[src/rtl/register_dump_pkg.sv]
// Shared types and constants for the register dump reader and its pair buffer.
package register_dump_pkg;

  localparam int unsigned NUM_REGS_DEF = 32;
  localparam int unsigned ADDR_W_DEF   = 5;
  localparam int unsigned DATA_W_DEF   = 32;

  localparam logic [31:0] BYTE_MASK = 32'h000000FF;

  typedef enum logic [2:0] {
    IDLE,
    FETCH,
    EMIT0,
    EMIT1,
    DONE
  } dump_state_e;

endpackage

[src/rtl/dump_pair_buffer.sv]
// Two-entry word buffer filled from both register read ports in one cycle,
// with optional low-byte masking and per-slot last/valid flags.
module dump_pair_buffer
  import register_dump_pkg::*;
#(
  parameter int unsigned NUM_REGS = NUM_REGS_DEF,
  parameter int unsigned ADDR_W   = ADDR_W_DEF,
  parameter int unsigned DATA_W   = DATA_W_DEF
) (
  input  logic              clk,
  input  logic              rst_n,
  input  logic              load_i,
  input  logic              byte_mode_i,
  input  logic              sel_i,
  input  logic [ADDR_W-1:0] ptr_i,
  input  logic [ADDR_W-1:0] last_reg_i,
  input  logic [DATA_W-1:0] data0_i,
  input  logic [DATA_W-1:0] data1_i,
  output logic              slot1_valid_o,
  output logic [DATA_W-1:0] out_data_o,
  output logic [ADDR_W-1:0] out_addr_o,
  output logic              out_last_o
);

  localparam int unsigned AW1 = ADDR_W + 1;

  logic [ADDR_W:0]   nxt_d;
  logic [DATA_W-1:0] mask_d;
  logic              valid1_d;
  logic              last1_d;

  logic [DATA_W-1:0] data0_q, data1_q;
  logic [ADDR_W-1:0] addr0_q, addr1_q;
  logic              last0_q, last1_q, valid1_q;

  // Extra address bit keeps ptr = max from wrapping the second slot to 0.
  always_comb begin
    nxt_d    = {1'b0, ptr_i} + AW1'(1);
    valid1_d = (nxt_d <= {1'b0, last_reg_i}) && (nxt_d < AW1'(NUM_REGS));
    last1_d  = (nxt_d == {1'b0, last_reg_i});
    mask_d   = byte_mode_i ? DATA_W'(BYTE_MASK) : '1;
  end

  always_ff @(posedge clk) begin
    if (!rst_n) begin
      data0_q  <= '0;
      data1_q  <= '0;
      addr0_q  <= '0;
      addr1_q  <= '0;
      last0_q  <= 1'b0;
      last1_q  <= 1'b0;
      valid1_q <= 1'b0;
    end else if (load_i) begin
      data0_q  <= data0_i & mask_d;
      data1_q  <= data1_i & mask_d;
      addr0_q  <= ptr_i;
      addr1_q  <= nxt_d[ADDR_W-1:0];
      last0_q  <= !valid1_d;
      last1_q  <= last1_d;
      valid1_q <= valid1_d;
    end
  end

  assign slot1_valid_o = valid1_q;
  assign out_data_o    = sel_i ? data1_q : data0_q;
  assign out_addr_o    = sel_i ? addr1_q : addr0_q;
  assign out_last_o    = sel_i ? last1_q : last0_q;

endmodule

[src/rtl/register_dump_reader.sv]
// Walks a register address range two words per fetch and streams each word
// over valid/ready, keeping a running XOR checksum of accepted words.
module register_dump_reader
  import register_dump_pkg::*;
#(
  parameter int unsigned NUM_REGS = NUM_REGS_DEF,
  parameter int unsigned ADDR_W   = ADDR_W_DEF,
  parameter int unsigned DATA_W   = DATA_W_DEF
) (
  input  logic              clk,
  input  logic              rst_n,
  input  logic              start,
  input  logic [ADDR_W-1:0] first_reg,
  input  logic [ADDR_W-1:0] last_reg,
  input  logic              byte_mode,
  output logic [ADDR_W-1:0] read_reg1,
  output logic [ADDR_W-1:0] read_reg2,
  output logic              byteOperations,
  input  logic [DATA_W-1:0] read_data1,
  input  logic [DATA_W-1:0] read_data2,
  output logic              out_valid,
  input  logic              out_ready,
  output logic [DATA_W-1:0] out_data,
  output logic [ADDR_W-1:0] out_addr,
  output logic              out_last,
  output logic              busy,
  output logic              done,
  output logic [DATA_W-1:0] checksum
);

  dump_state_e       state_q;
  logic [ADDR_W-1:0] ptr_q, last_q;
  logic              mode_q;
  logic [ADDR_W-1:0] read_reg1_q, read_reg2_q;
  logic              byteops_q, out_valid_q, busy_q, done_q;
  logic [DATA_W-1:0] checksum_q;

  logic              slot1_valid;
  logic              hs;

  assign hs = out_valid_q && out_ready;

  dump_pair_buffer #(
    .NUM_REGS(NUM_REGS),
    .ADDR_W  (ADDR_W),
    .DATA_W  (DATA_W)
  ) u_buf (
    .clk          (clk),
    .rst_n        (rst_n),
    .load_i       (state_q == FETCH),
    .byte_mode_i  (mode_q),
    .sel_i        (state_q == EMIT1),
    .ptr_i        (ptr_q),
    .last_reg_i   (last_q),
    .data0_i      (read_data1),
    .data1_i      (read_data2),
    .slot1_valid_o(slot1_valid),
    .out_data_o   (out_data),
    .out_addr_o   (out_addr),
    .out_last_o   (out_last)
  );

  always_ff @(posedge clk) begin
    if (!rst_n) begin
      state_q     <= IDLE;
      ptr_q       <= '0;
      last_q      <= '0;
      mode_q      <= 1'b0;
      read_reg1_q <= '0;
      read_reg2_q <= '0;
      byteops_q   <= 1'b0;
      out_valid_q <= 1'b0;
      busy_q      <= 1'b0;
      done_q      <= 1'b0;
      checksum_q  <= '0;
    end else begin
      done_q <= 1'b0;
      unique case (state_q)
        IDLE: begin
          if (start) begin
            ptr_q      <= first_reg;
            last_q     <= last_reg;
            mode_q     <= byte_mode;
            checksum_q <= '0;
            if (first_reg > last_reg) begin
              state_q <= DONE;
              done_q  <= 1'b1;
            end else begin
              state_q     <= FETCH;
              busy_q      <= 1'b1;
              byteops_q   <= byte_mode;
              read_reg1_q <= first_reg;
              read_reg2_q <= first_reg + ADDR_W'(1);
            end
          end
        end
        FETCH: begin
          state_q     <= EMIT0;
          read_reg1_q <= '0;
          read_reg2_q <= '0;
          out_valid_q <= 1'b1;
        end
        EMIT0: begin
          if (hs) begin
            checksum_q <= checksum_q ^ out_data;
            if (slot1_valid) begin
              state_q <= EMIT1;
            end else begin
              state_q     <= DONE;
              out_valid_q <= 1'b0;
              busy_q      <= 1'b0;
              byteops_q   <= 1'b0;
              done_q      <= 1'b1;
            end
          end
        end
        EMIT1: begin
          if (hs) begin
            checksum_q  <= checksum_q ^ out_data;
            out_valid_q <= 1'b0;
            // Slot 1's last flag is exactly "ptr + 1 == last_reg".
            if (out_last) begin
              state_q   <= DONE;
              busy_q    <= 1'b0;
              byteops_q <= 1'b0;
              done_q    <= 1'b1;
            end else begin
              state_q     <= FETCH;
              ptr_q       <= ptr_q + ADDR_W'(2);
              read_reg1_q <= ptr_q + ADDR_W'(2);
              read_reg2_q <= ptr_q + ADDR_W'(3);
            end
          end
        end
        DONE: begin
          state_q <= IDLE;
        end
        default: begin
          state_q <= IDLE;
        end
      endcase
    end
  end

  assign read_reg1      = read_reg1_q;
  assign read_reg2      = read_reg2_q;
  assign byteOperations = byteops_q;
  assign out_valid      = out_valid_q;
  assign busy           = busy_q;
  assign done           = done_q;
  assign checksum       = checksum_q;

endmodule

[config.mk]
export PLATFORM = ihp-sg13g2
export DESIGN_NAME = register_dump_reader
export DESIGN_NICKNAME = d
export VERILOG_FILES = /design/src/rtl/register_dump_pkg.sv /design/src/rtl/dump_pair_buffer.sv /design/src/rtl/register_dump_reader.sv
export SDC_FILE = /design/constraint.sdc
export NUM_CORES = 1
export LEC_CHECK = 0
export BUFFER_PORTS_ARGS = -buffer_cell sg13g2_buf_2
export CAP_MARGIN = 20
export CORE_ASPECT_RATIO = 1.4
export CORE_UTILIZATION = 45
export CTS_BUF_LIST = sg13g2_buf_2
export DETAILED_ROUTE_END_ITERATION = 16
export GPL_ROUTABILITY_DRIVEN = 1
export HOLD_SLACK_MARGIN = 0.1
export PLACE_DENSITY_LB_ADDON = 0.08
export SYNTH_ARGS = -nofsm -noshare
export SYNTH_HDL_FRONTEND = slang
export SYNTH_HIERARCHICAL = 1
export SYNTH_SLANG_ARGS = --single-unit
[constraint.sdc]
create_clock -name clk -period 3 [get_ports clk]
set_input_delay 0.45 -clock clk [delete_from_list [all_inputs] [get_ports clk]]
set_output_delay 0.45 -clock clk [all_outputs]
set_load 0.02 [all_outputs]
==> impl_metrics.yaml, run 1 <==
die:
  die_h_um: 232
  rows: 51
  fp.dieArea_um2: 40800
  fp.dieW_um: 176
  start_util_pct: 46.2
  coreArea_um2: 27000
  io_pins: 163
  taps: 0
setup_path:
  cpPeakStageDelay_ns: 0.26
  crit_path_max_fanout: 8
  worstPathArrival_ns: 2.07
  critical_path_class: "flip-flop to output port"
  slowest_stage: "buf_1"
  crit_top_cell: "buf_1"
  worstSetupEndpointType: "output port"
  cp_cell_sequence: "nor2b_1, nand2_2, inv_1, buf_1, buf_1, buf_1, mux2_1, buf_2"
  crit_path_start_kind: "flip-flop"
  crit_required_ns: 2.55
drt:
  first_pass_iters: 4
  ant_nets: 0
  wl_per_cell_um: 23.9
  drc: 0
  vias: 5655
  drt_wl_total_mm: 26.0
  drt_iter0_drc: 316
  via_per_inst: 5.18
clocking:
  clock_path_buffers: 3
  ctsHtreeMaxLevel: 5
  clk_latency_ns: 0.42
  cts-buffers-inserted: 49
  cts_hold_buf: 0
  cts_tree: "built"
  cts_setup_buffers: 0
  cts-root-buf: "buf_2"
  clkTransAtPathRegs_ns: 0.06
  cts_sinks: 137
  cts-resized-gates: 0
power_and_ir_drop:
  combPwrFrac_pct: 28.9
  swShare_pct: 28.3
  seqPwrFrac_pct: 56.6
  p_sw_mw: 1.56
  p_clk_share_pct: 14.5
  leakagePower_nw: 765
  powerDensity_nw_per_um2: 356
  ir_worst_vdd_mv: 14.8
  internal_power_mw: 3.95
synthesis:
  synth_area_um2: 12500
  ys_seq_area_share_pct: 53.8
  syn_inst: 718
  yosys_warnings: 4
  syn_area_per_cell_um2: 17.4
  synth-seq-cells: 137
  synth_cell_types: 30
sta:
  tightest_slew_ns: 0.389
  fmax_mhz: 396
  relSlewSlack_pct: 84.5
  skew_ns: 0.0241
  fin_setup_tns_ns: 0
  setup-violations-final: 0
  period_minus_slack_ns: 2.52
  finalWorstSetupSlack_ns: 0.477
  slew_viol_final: 0
  rsz0062_at_grt: "no"
  hold_viol: 0
  period_share_pct: 84.1
  drv_fanout: 1
global_routing:
  gr-total-overflow: 0
  grt_pass1_wl_mm: 40.6
  gr-usage-all-layers_pct: 8.66
  first_global_vias: 6158
  antenna_found_initial: 0
  grt_start_max_net_pins: 17
run_status:
  status: "finished, violations left"
  violations: "fanout limit"
cells_and_area:
  final_cell_mix: "211 x buf_2, 137 x dfrbpq_1, 137 x tiehi, 105 x nor2_1, 93 x nand2_1"
  mostFrequentLayoutCell: "buf_2"
  area_delta_synth_final_pct: 24.1
  nets: 1163
  antenna_cells: 0
  final.fill_count: 1586
  drive_gt1_share_pct: 19.5
placement:
  post-place-ws_ns: 0.862
  dp_hpwl_mm: 20.7
  gp_congestion: 0.510
  io_buffers: 162
hold_path:
  hold_path_class: "input port to flip-flop"
run:
  drv_cap: 0
-- sequential cells by signal, summed over array words and instances (netlist names) --
signal	count
busy	1
byteOperations	1
checksum	32
done	1
last_q	5
mode_q	1
out_valid	1
ptr_q	5
read_reg1	5
read_reg2	5
state_q	3
u_buf/addr0_q	5
u_buf/addr1_q	5
u_buf/data0_q	32
u_buf/data1_q	32
u_buf/last0_q	1
u_buf/last1_q	1
u_buf/slot1_valid_o	1
-- cells in the mapped netlist --
| cell | n | area [µm²] |
|---|---|---|
| a221oi_1 | 11 | 160 |
| nor2_1 | 105 | 762 |
| buf_8 | 3 | 70.8 |
| and2_1 | 21 | 191 |
| nand2b_1 | 18 | 163 |
| xor2_1 | 37 | 537 |
| mux2_1 | 53 | 962 |
| a21oi_1 | 36 | 327 |
| nor4_1 | 1 | 10.9 |
| and3_1 | 1 | 12.7 |
| a21o_1 | 3 | 38.1 |
| nand2_2 | 1 | 10.9 |
| or2_1 | 2 | 18.1 |
| dfrbpq_1 | 137 | 6710 |
| nand2_1 | 93 | 675 |
| buf_1 | 36 | 261 |
| nand4_1 | 3 | 32.7 |
| buf_4 | 1 | 14.5 |
| o21ai_1 | 25 | 227 |
| xnor2_1 | 11 | 160 |
| or3_1 | 2 | 25.4 |
| inv_1 | 20 | 109 |
| tiehi | 2 | 14.5 |
| nor2_2 | 1 | 10.9 |
| nand3_1 | 7 | 63.5 |
| nand3b_1 | 2 | 25.4 |
| buf_2 | 8 | 72.6 |
| nor2b_1 | 12 | 109 |
| nor3_1 | 7 | 63.5 |
| a22oi_1 | 59 | 640 |
-- critical path: cells and delay by family, from the launching register on --
family | cells | cell delay, ns
mux | 1 | 0.24
flops | 1 | 0.24
buf+inv | 5 | 0.89
simple gates | 2 | 0.30
-- per-stage QoR --
stage | util, % | std cells | hold slack [ns] | power, mW | cell area, µm²
after detailed placement | 55.5 | 1033 | 0.296 | 4.77 | 15000
after global placement | 55.5 | 1033 | 0.291 | 4.76 | 15000
after CTS | 57.3 | 1091 | 0.181 | 5.54 | 15500
after global routing | 57.3 | 1091 | 0.133 | 5.83 | 15500
final | 57.3 | 1091 | 0.206 | 5.51 | 15500
after floorplan | - | 853 | 0.276 | 4.26 | 13500
-- power by group through the flow --
stage,registers [mW],clock network [mW],logic (mW)
after CTS,3.13,0.813,1.60
after floorplan,3.18,0,1.08
after global routing,3.15,0.906,1.78
after detailed placement,3.17,0,1.60
final,3.12,0.797,1.59
after global placement,3.17,0,1.59
-- path summary, 6_finish.rpt --
kind | slack, ns | cells after the start | from | endpoint
setup / recovery | 0.48 | 8 | state_q[2] | out_data[9]
hold / removal | 0.21 | 3 | read_data1[6] | u_buf/data0_q[6]
setup reg to reg | 1.03 | 11 | state_q[2] | read_reg2[0]
hold reg to reg | 0.30 | 2 | busy | busy
-- final cells by class --
type,instances,area [µm²],share of cell area (%)
repair buffers,228,1950,12.6
clock buffers,49,445,2.87
inverters,20,109,0.703
tie cells,137,994,6.42
clock inverters,9,49.0,0.316
flip-flops and latches,137,6710,43.3
multi-input cells,511,5230,33.8
-- per-layer routing --
| metal | global-route usage (%) | wire, µm |
|---|---|---|
| Metal3 | 13.3 | 11400 |
| Metal4 | 0.295 | 460 |
| Metal5 | 0 | 0 |
| Metal2 | 21.9 | 14200 |
-- logic make-up (layout without fill, tap and decap cells) --
| family | after synthesis | count (layout) | synth area share, % |
|---|---|---|---|
| and+or+nand+nor | 276 | 276 | 17.4 |
| other | 2 | 137 | 0.116 |
| buffers and inverters | 68 | 306 | 4.23 |
| muxes | 53 | 53 | 7.71 |
| AOI/OAI and AO/OA | 134 | 134 | 11.2 |
| DFF | 137 | 137 | 53.8 |
| xor gates and xnor gates | 48 | 48 | 5.58 |
(Power assumes the default switching activity.)
==> inputs of run 2 (changes only) <==
Clock period 3 ns to 2.6 ns, I/O delays scaled along.
==> impl_metrics.yaml, run 2 (same netlist as run 1, synthesis figures left out) <==
setup_path:
  worstSetupEndpointType: "output port"
  reg2reg_from: "state_q[2]"
  crit_required_ns: 2.21
  crit_path_start_kind: "flip-flop"
  cpPeakStageDelay_ns: 0.25
  crit_path_max_fanout: 8
  critical_path_class: "flip-flop to output port"
  slowest_stage: "dfrbpq_1"
  cp_cell_sequence: "nor2b_1, nand2_2, inv_1, buf_1, buf_2, buf_1, mux2_1, buf_2"
  critPathLaunch: "state_q[2]"
  worstPathArrival_ns: 1.99
drt:
  drt_iter0_drc: 231
  first_pass_iters: 4
  drc: 0
  drt_wl_total_mm: 26.0
  vias: 5744
  via_per_inst: 5.17
  ant_nets: 0
  wl_per_cell_um: 23.4
sta:
  fin_hold_ws_ns: 0.154
  hold_viol: 0
  slew_viol_final: 0
  drv_fanout: 1
  tightest_slew_ns: 0.381
  setup-violations-final: 0
  rsz0062_at_grt: "no"
  skew_ns: 0.0216
  fin_setup_tns_ns: 0
  fmax_mhz: 421
  relSlewSlack_pct: 84.8
  period_share_pct: 91.4
  period_minus_slack_ns: 2.38
clocking:
  cts-buffers-inserted: 49
  cts_tree: "built"
  clk_latency_ns: 0.42
  cts-root-buf: "buf_2"
  clkTransAtPathRegs_ns: 0.06
  clock_path_buffers: 3
  cts_sinks: 137
  ctsHtreeMaxLevel: 5
cells_and_area:
  nets: 1183
  fin_cells: 1111
  antenna_cells: 0
  area_delta_synth_final_pct: 26.6
  mostFrequentLayoutCell: "buf_2"
  drive_gt1_share_pct: 19.4
  final_cell_mix: "214 x buf_2, 137 x dfrbpq_1, 137 x tiehi, 105 x nor2_1, 93 x nand2_1"
die:
  coreArea_um2: 27000
  fp.dieArea_um2: 40800
  fp.dieW_um: 176
  rows: 51
  start_util_pct: 46.2
  die_h_um: 232
  taps: 0
  io_pins: 163
global_routing:
  grt_start_max_net_pins: 17
  gr-total-overflow: 0
  grt_pass1_wl_mm: 40.0
  antenna_found_initial: 0
  gr-usage-all-layers_pct: 8.52
  first_global_vias: 6138
power_and_ir_drop:
  powerDensity_nw_per_um2: 403
  leakagePower_nw: 760
  ir_worst_vdd_mv: 5.07
placement:
  io_buffers: 162
  gp_congestion: 0.505
  dp_hpwl_mm: 20.4
  dp.cells: 1034
run_status:
  status: "finished, violations left"
  violations: "fanout limit"
run:
  drv_cap: 0
hold_path:
  hold_path_class: "input port to flip-flop"
  min_from: "read_data2[13]"
-- run 2: changes by cell type in the layout (fill, tap and decap cells not counted), sizes merged --
cell	before	now
buf	277	278
dlygate4sd3	0	19
-- run 2: worst paths after layout --
kind	endpoint	slack, ns	cells after the start
worst max-delay path	out_data[10]	0.22	8
worst min-delay path	u_buf/data1_q[13]	0.15	3
worst min register to register	busy	0.30	2
worst max register to register	read_reg2[4]	0.66	11
-- run 2: critical path: cells and delay by family (launching register included) --
family | cells | cell delay (ns)
DFF | 1 | 0.25
muxes | 1 | 0.23
buffers and inverters | 5 | 0.78
and+or+nand+nor | 2 | 0.31
-- run 2: what timing repair did --
| action | 4_1_cts | 5_1_grt |
|---|---|---|
| setup buffers | 0 | 0 |
| hold buffers | 0 | 19 |
| resized for setup | 0 | 2 |
| endpoints found under the setup margin | 0 | 15 |
| endpoints found under the hold margin | 0 | 21 |
-- run 2: area by class of cell --
type / count / area (µm²)
repair buffers: 248 / 2270
inverters: 20 / 109
flip-flops and latches: 137 / 6710
tie cells: 137 / 994
fillers: 1535 / 11200
clock inverters: 9 / 49.0
clock buffers: 49 / 445
multi-input cells: 511 / 5230
-- run 2: metrics by stage --
stage / total power [mW] / area (µm²) / setup WS (ns) / util [%]
CTS: 6.39 / 15500 / 0.0821 / 57.3
detailed placement: 5.50 / 15000 / 0.553 / 55.5
floorplan: 4.91 / 13500 / 0.448 / -
global route: 6.74 / 15800 / 0.00197 / 58.5
finish: 6.37 / 15800 / 0.224 / 58.5
global placement: 5.49 / 15000 / 0.582 / 55.5
-- run 2: layer usage --
layer   share of wire (%)  up-vias  track usage [%]  routed length (µm)
Metal1                  -     3173                -                   -
Metal2                 54     2539             21.2               14100
Metal3                 45       32             13.6               11700
Metal4               0.78        0                0                 203
Metal5                  0        -                0                   0
-- run 2: power breakdown --
group          internal [mW]  total, mW  switching [mW]
logic                  0.764       1.85            1.09
registers               3.43       3.61           0.172
clock network          0.381      0.914           0.532
==> inputs of run 3 (changes only) <==
Settings changed: ABC_AREA set to 1, CORE_MARGIN set to 20.
==> impl_metrics.yaml, run 3 <==
run_status:
  status: "finished, violations left"
  violations: "fanout limit"
die:
  fp.dieArea_um2: 43100
  die_h_um: 238
  coreArea_um2: 27200
  taps: 0
  io_pins: 163
  start_util_pct: 46.3
  rows: 51
  fp.dieW_um: 181
cells_and_area:
  regArea_um2: 6710
  final_cell_mix: "218 x buf_2, 137 x dfrbpq_1, 137 x tiehi, 92 x nor2_1, 90 x a21oi_1"
  fin_cells: 1138
  nets: 1210
  design_area_um2: 15800
  final.fill_count: 1565
  area_delta_synth_final_pct: 25.6
  multi_input_area_um2: 5130
  drive_gt1_share_pct: 24.4
  mostFrequentLayoutCell: "buf_2"
  antenna_cells: 0
global_routing:
  antenna_found_initial: 0
  gr-total-overflow: 0
  grt_start_max_net_pins: 17
  gr-usage-all-layers_pct: 8.03
  first_global_vias: 6279
  grt_pass1_wl_mm: 40.5
run:
  drv_cap: 0
clocking:
  cts_setup_buffers: 0
  cts-buffers-inserted: 49
  clock_path_buffers: 3
  cts-root-buf: "buf_2"
  ctsHtreeMaxLevel: 5
  cts_tree: "built"
  clk_latency_ns: 0.42
  clkTransAtPathRegs_ns: 0.06
  cts_sinks: 137
power_and_ir_drop:
  ir_worst_vdd_mv: 4.86
  power.total_mw: 6.75
  leakagePower_nw: 767
  powerDensity_nw_per_um2: 427
placement:
  gp_congestion: 0.541
  post_dp_cell_area_um2: 15100
  dp.cells: 1069
  io_buffers: 162
  dp_hpwl_mm: 20.9
  post-place-ws_ns: 0.604
setup_path:
  worstPathArrival_ns: 1.95
  critPathLaunch: "state_q[2]"
  cpPeakStageDelay_ns: 0.21
  crit_path_start_kind: "flip-flop"
  critical_path_class: "flip-flop to output port"
  slowest_stage: "dfrbpq_1"
  crit_top_cell: "buf_2"
  worstSetupEndpointType: "output port"
  cp_cell_sequence: "inv_1, nand2_1, nor2_2, buf_1, buf_2, buf_2, buf_1, nand2_1, o21ai_1, buf_2"
  reg2reg_from: "state_q[2]"
  crit_required_ns: 2.21
  crit_path_max_fanout: 8
sta:
  period_minus_slack_ns: 2.34
  drv_fanout: 1
  tightest_slew_ns: 0.340
  relSlewSlack_pct: 86.5
  skew_ns: 0.0234
  hold_viol: 0
  finalWorstSetupSlack_ns: 0.258
  slew_viol_final: 0
  fmax_mhz: 427
  setup-violations-final: 0
  fin_setup_tns_ns: 0
  period_share_pct: 90.1
  rsz0062_at_grt: "no"
synthesis:
  synth_top_cell_by_area: "dfrbpq_1"
  ys.flop_type: "dfrbpq_1"
  synth-seq-cells: 137
  syn_area_per_cell_um2: 16.9
  synthTopCellsByArea: "dfrbpq_1 53%, a21oi_1 6.5%, nor2_1 5.3%"
  yosysMostFrequentCell: "dfrbpq_1"
  synth_top_cell_area_share_pct: 53.3
  synth_cell_types: 29
  synth_commonest_cells: "137 x dfrbpq_1, 92 x nor2_1, 90 x a21oi_1"
  ys_seq_area_share_pct: 53.3
  synth_area_um2: 12600
  yosys_warnings: 4
  syn_inst: 747
drt:
  wl_per_cell_um: 23.1
  via_per_inst: 5.31
  first_pass_iters: 4
  vias: 6041
  drc: 0
  ant_nets: 0
  drt_wl_total_mm: 26.2
  drt_iter0_drc: 237
hold_path:
  min_from: "read_data1[28]"
  hold_path_class: "input port to flip-flop"
## run 3: cell count changes after synthesis, moves of 20 or more
cell,delta
a21oi_1,+54
and2_1,-20
and3_1,+31
inv_1,+27
mux2_1,-24
nand2_1,-29
nor3_2,+31
o21ai_1,+25
xor2_1,-37
## run 3: layout make-up
| cell class | count | share of cell area (%) |
|---|---|---|
| tie cells | 137 | 6.29 |
| multi-input cells | 511 | 32.5 |
| clock buffers | 49 | 2.81 |
| repair buffers | 245 | 13.9 |
| clock inverters | 9 | 0.310 |
| inverters | 50 | 1.80 |
| flip-flops and latches | 137 | 42.4 |
## run 3: power breakdown
part	internal [mW]	switching [mW]	total (mW)
Sequential	3.54	0.208	3.75
Clock	0.380	0.528	0.909
Combinational	0.762	1.33	2.09
Total	4.68	2.06	6.75
## run 3: metal layers
layer   track usage, %  wire, µm  vias to the layer above
Metal4               0       366                        0
Metal1               -         -                     3304
Metal5               0         0                        -
Metal3            13.3     12100                       74
Metal2            19.5     13800                     2663
## run 3: cell families after synthesis
logic type	count (synthesis)	share of synthesized area, %
muxes	29	4.18
DFF	137	53.3
and+or+nand+nor	281	21.1
other	2	0.115
AOI/OAI and AO/OA	199	15.3
xor gates and xnor gates	2	0.231
buffers and inverters	97	5.78
## run 3: timing repair
action,in CTS,in global routing
endpoints found under the setup margin,0,23
endpoints found under the hold margin,0,11
hold buffers,0,11
resized for setup,0,4
## run 3: final timing paths
path | endpoint | slack (ns) | depth (start not counted)
worst max-delay path | out_data[0] | 0.26 | 10
worst min-delay path | u_buf/data0_q[28] | 0.17 | 3
worst max register to register | u_buf/data1_q[17] | 0.76 | 10
worst min register to register | busy | 0.30 | 2
## run 3: worst max-delay path: cells and delay by family, from the launching register on
family / cells / cell delay (ns)
AOI/OAI and AO/OA: 1 / 0.07
DFF: 1 / 0.21
buffers and inverters: 6 / 0.87
and+or+nand+nor: 3 / 0.37
## run 3: stage by stage
stage | hold slack (ns) | util [%]
after floorplan | 0.276 | -
after global placement | 0.281 | 55.6
after detailed placement | 0.287 | 55.6
after CTS | 0.118 | 57.4
after global routing | 0.102 | 58.1
final | 0.167 | 58.1
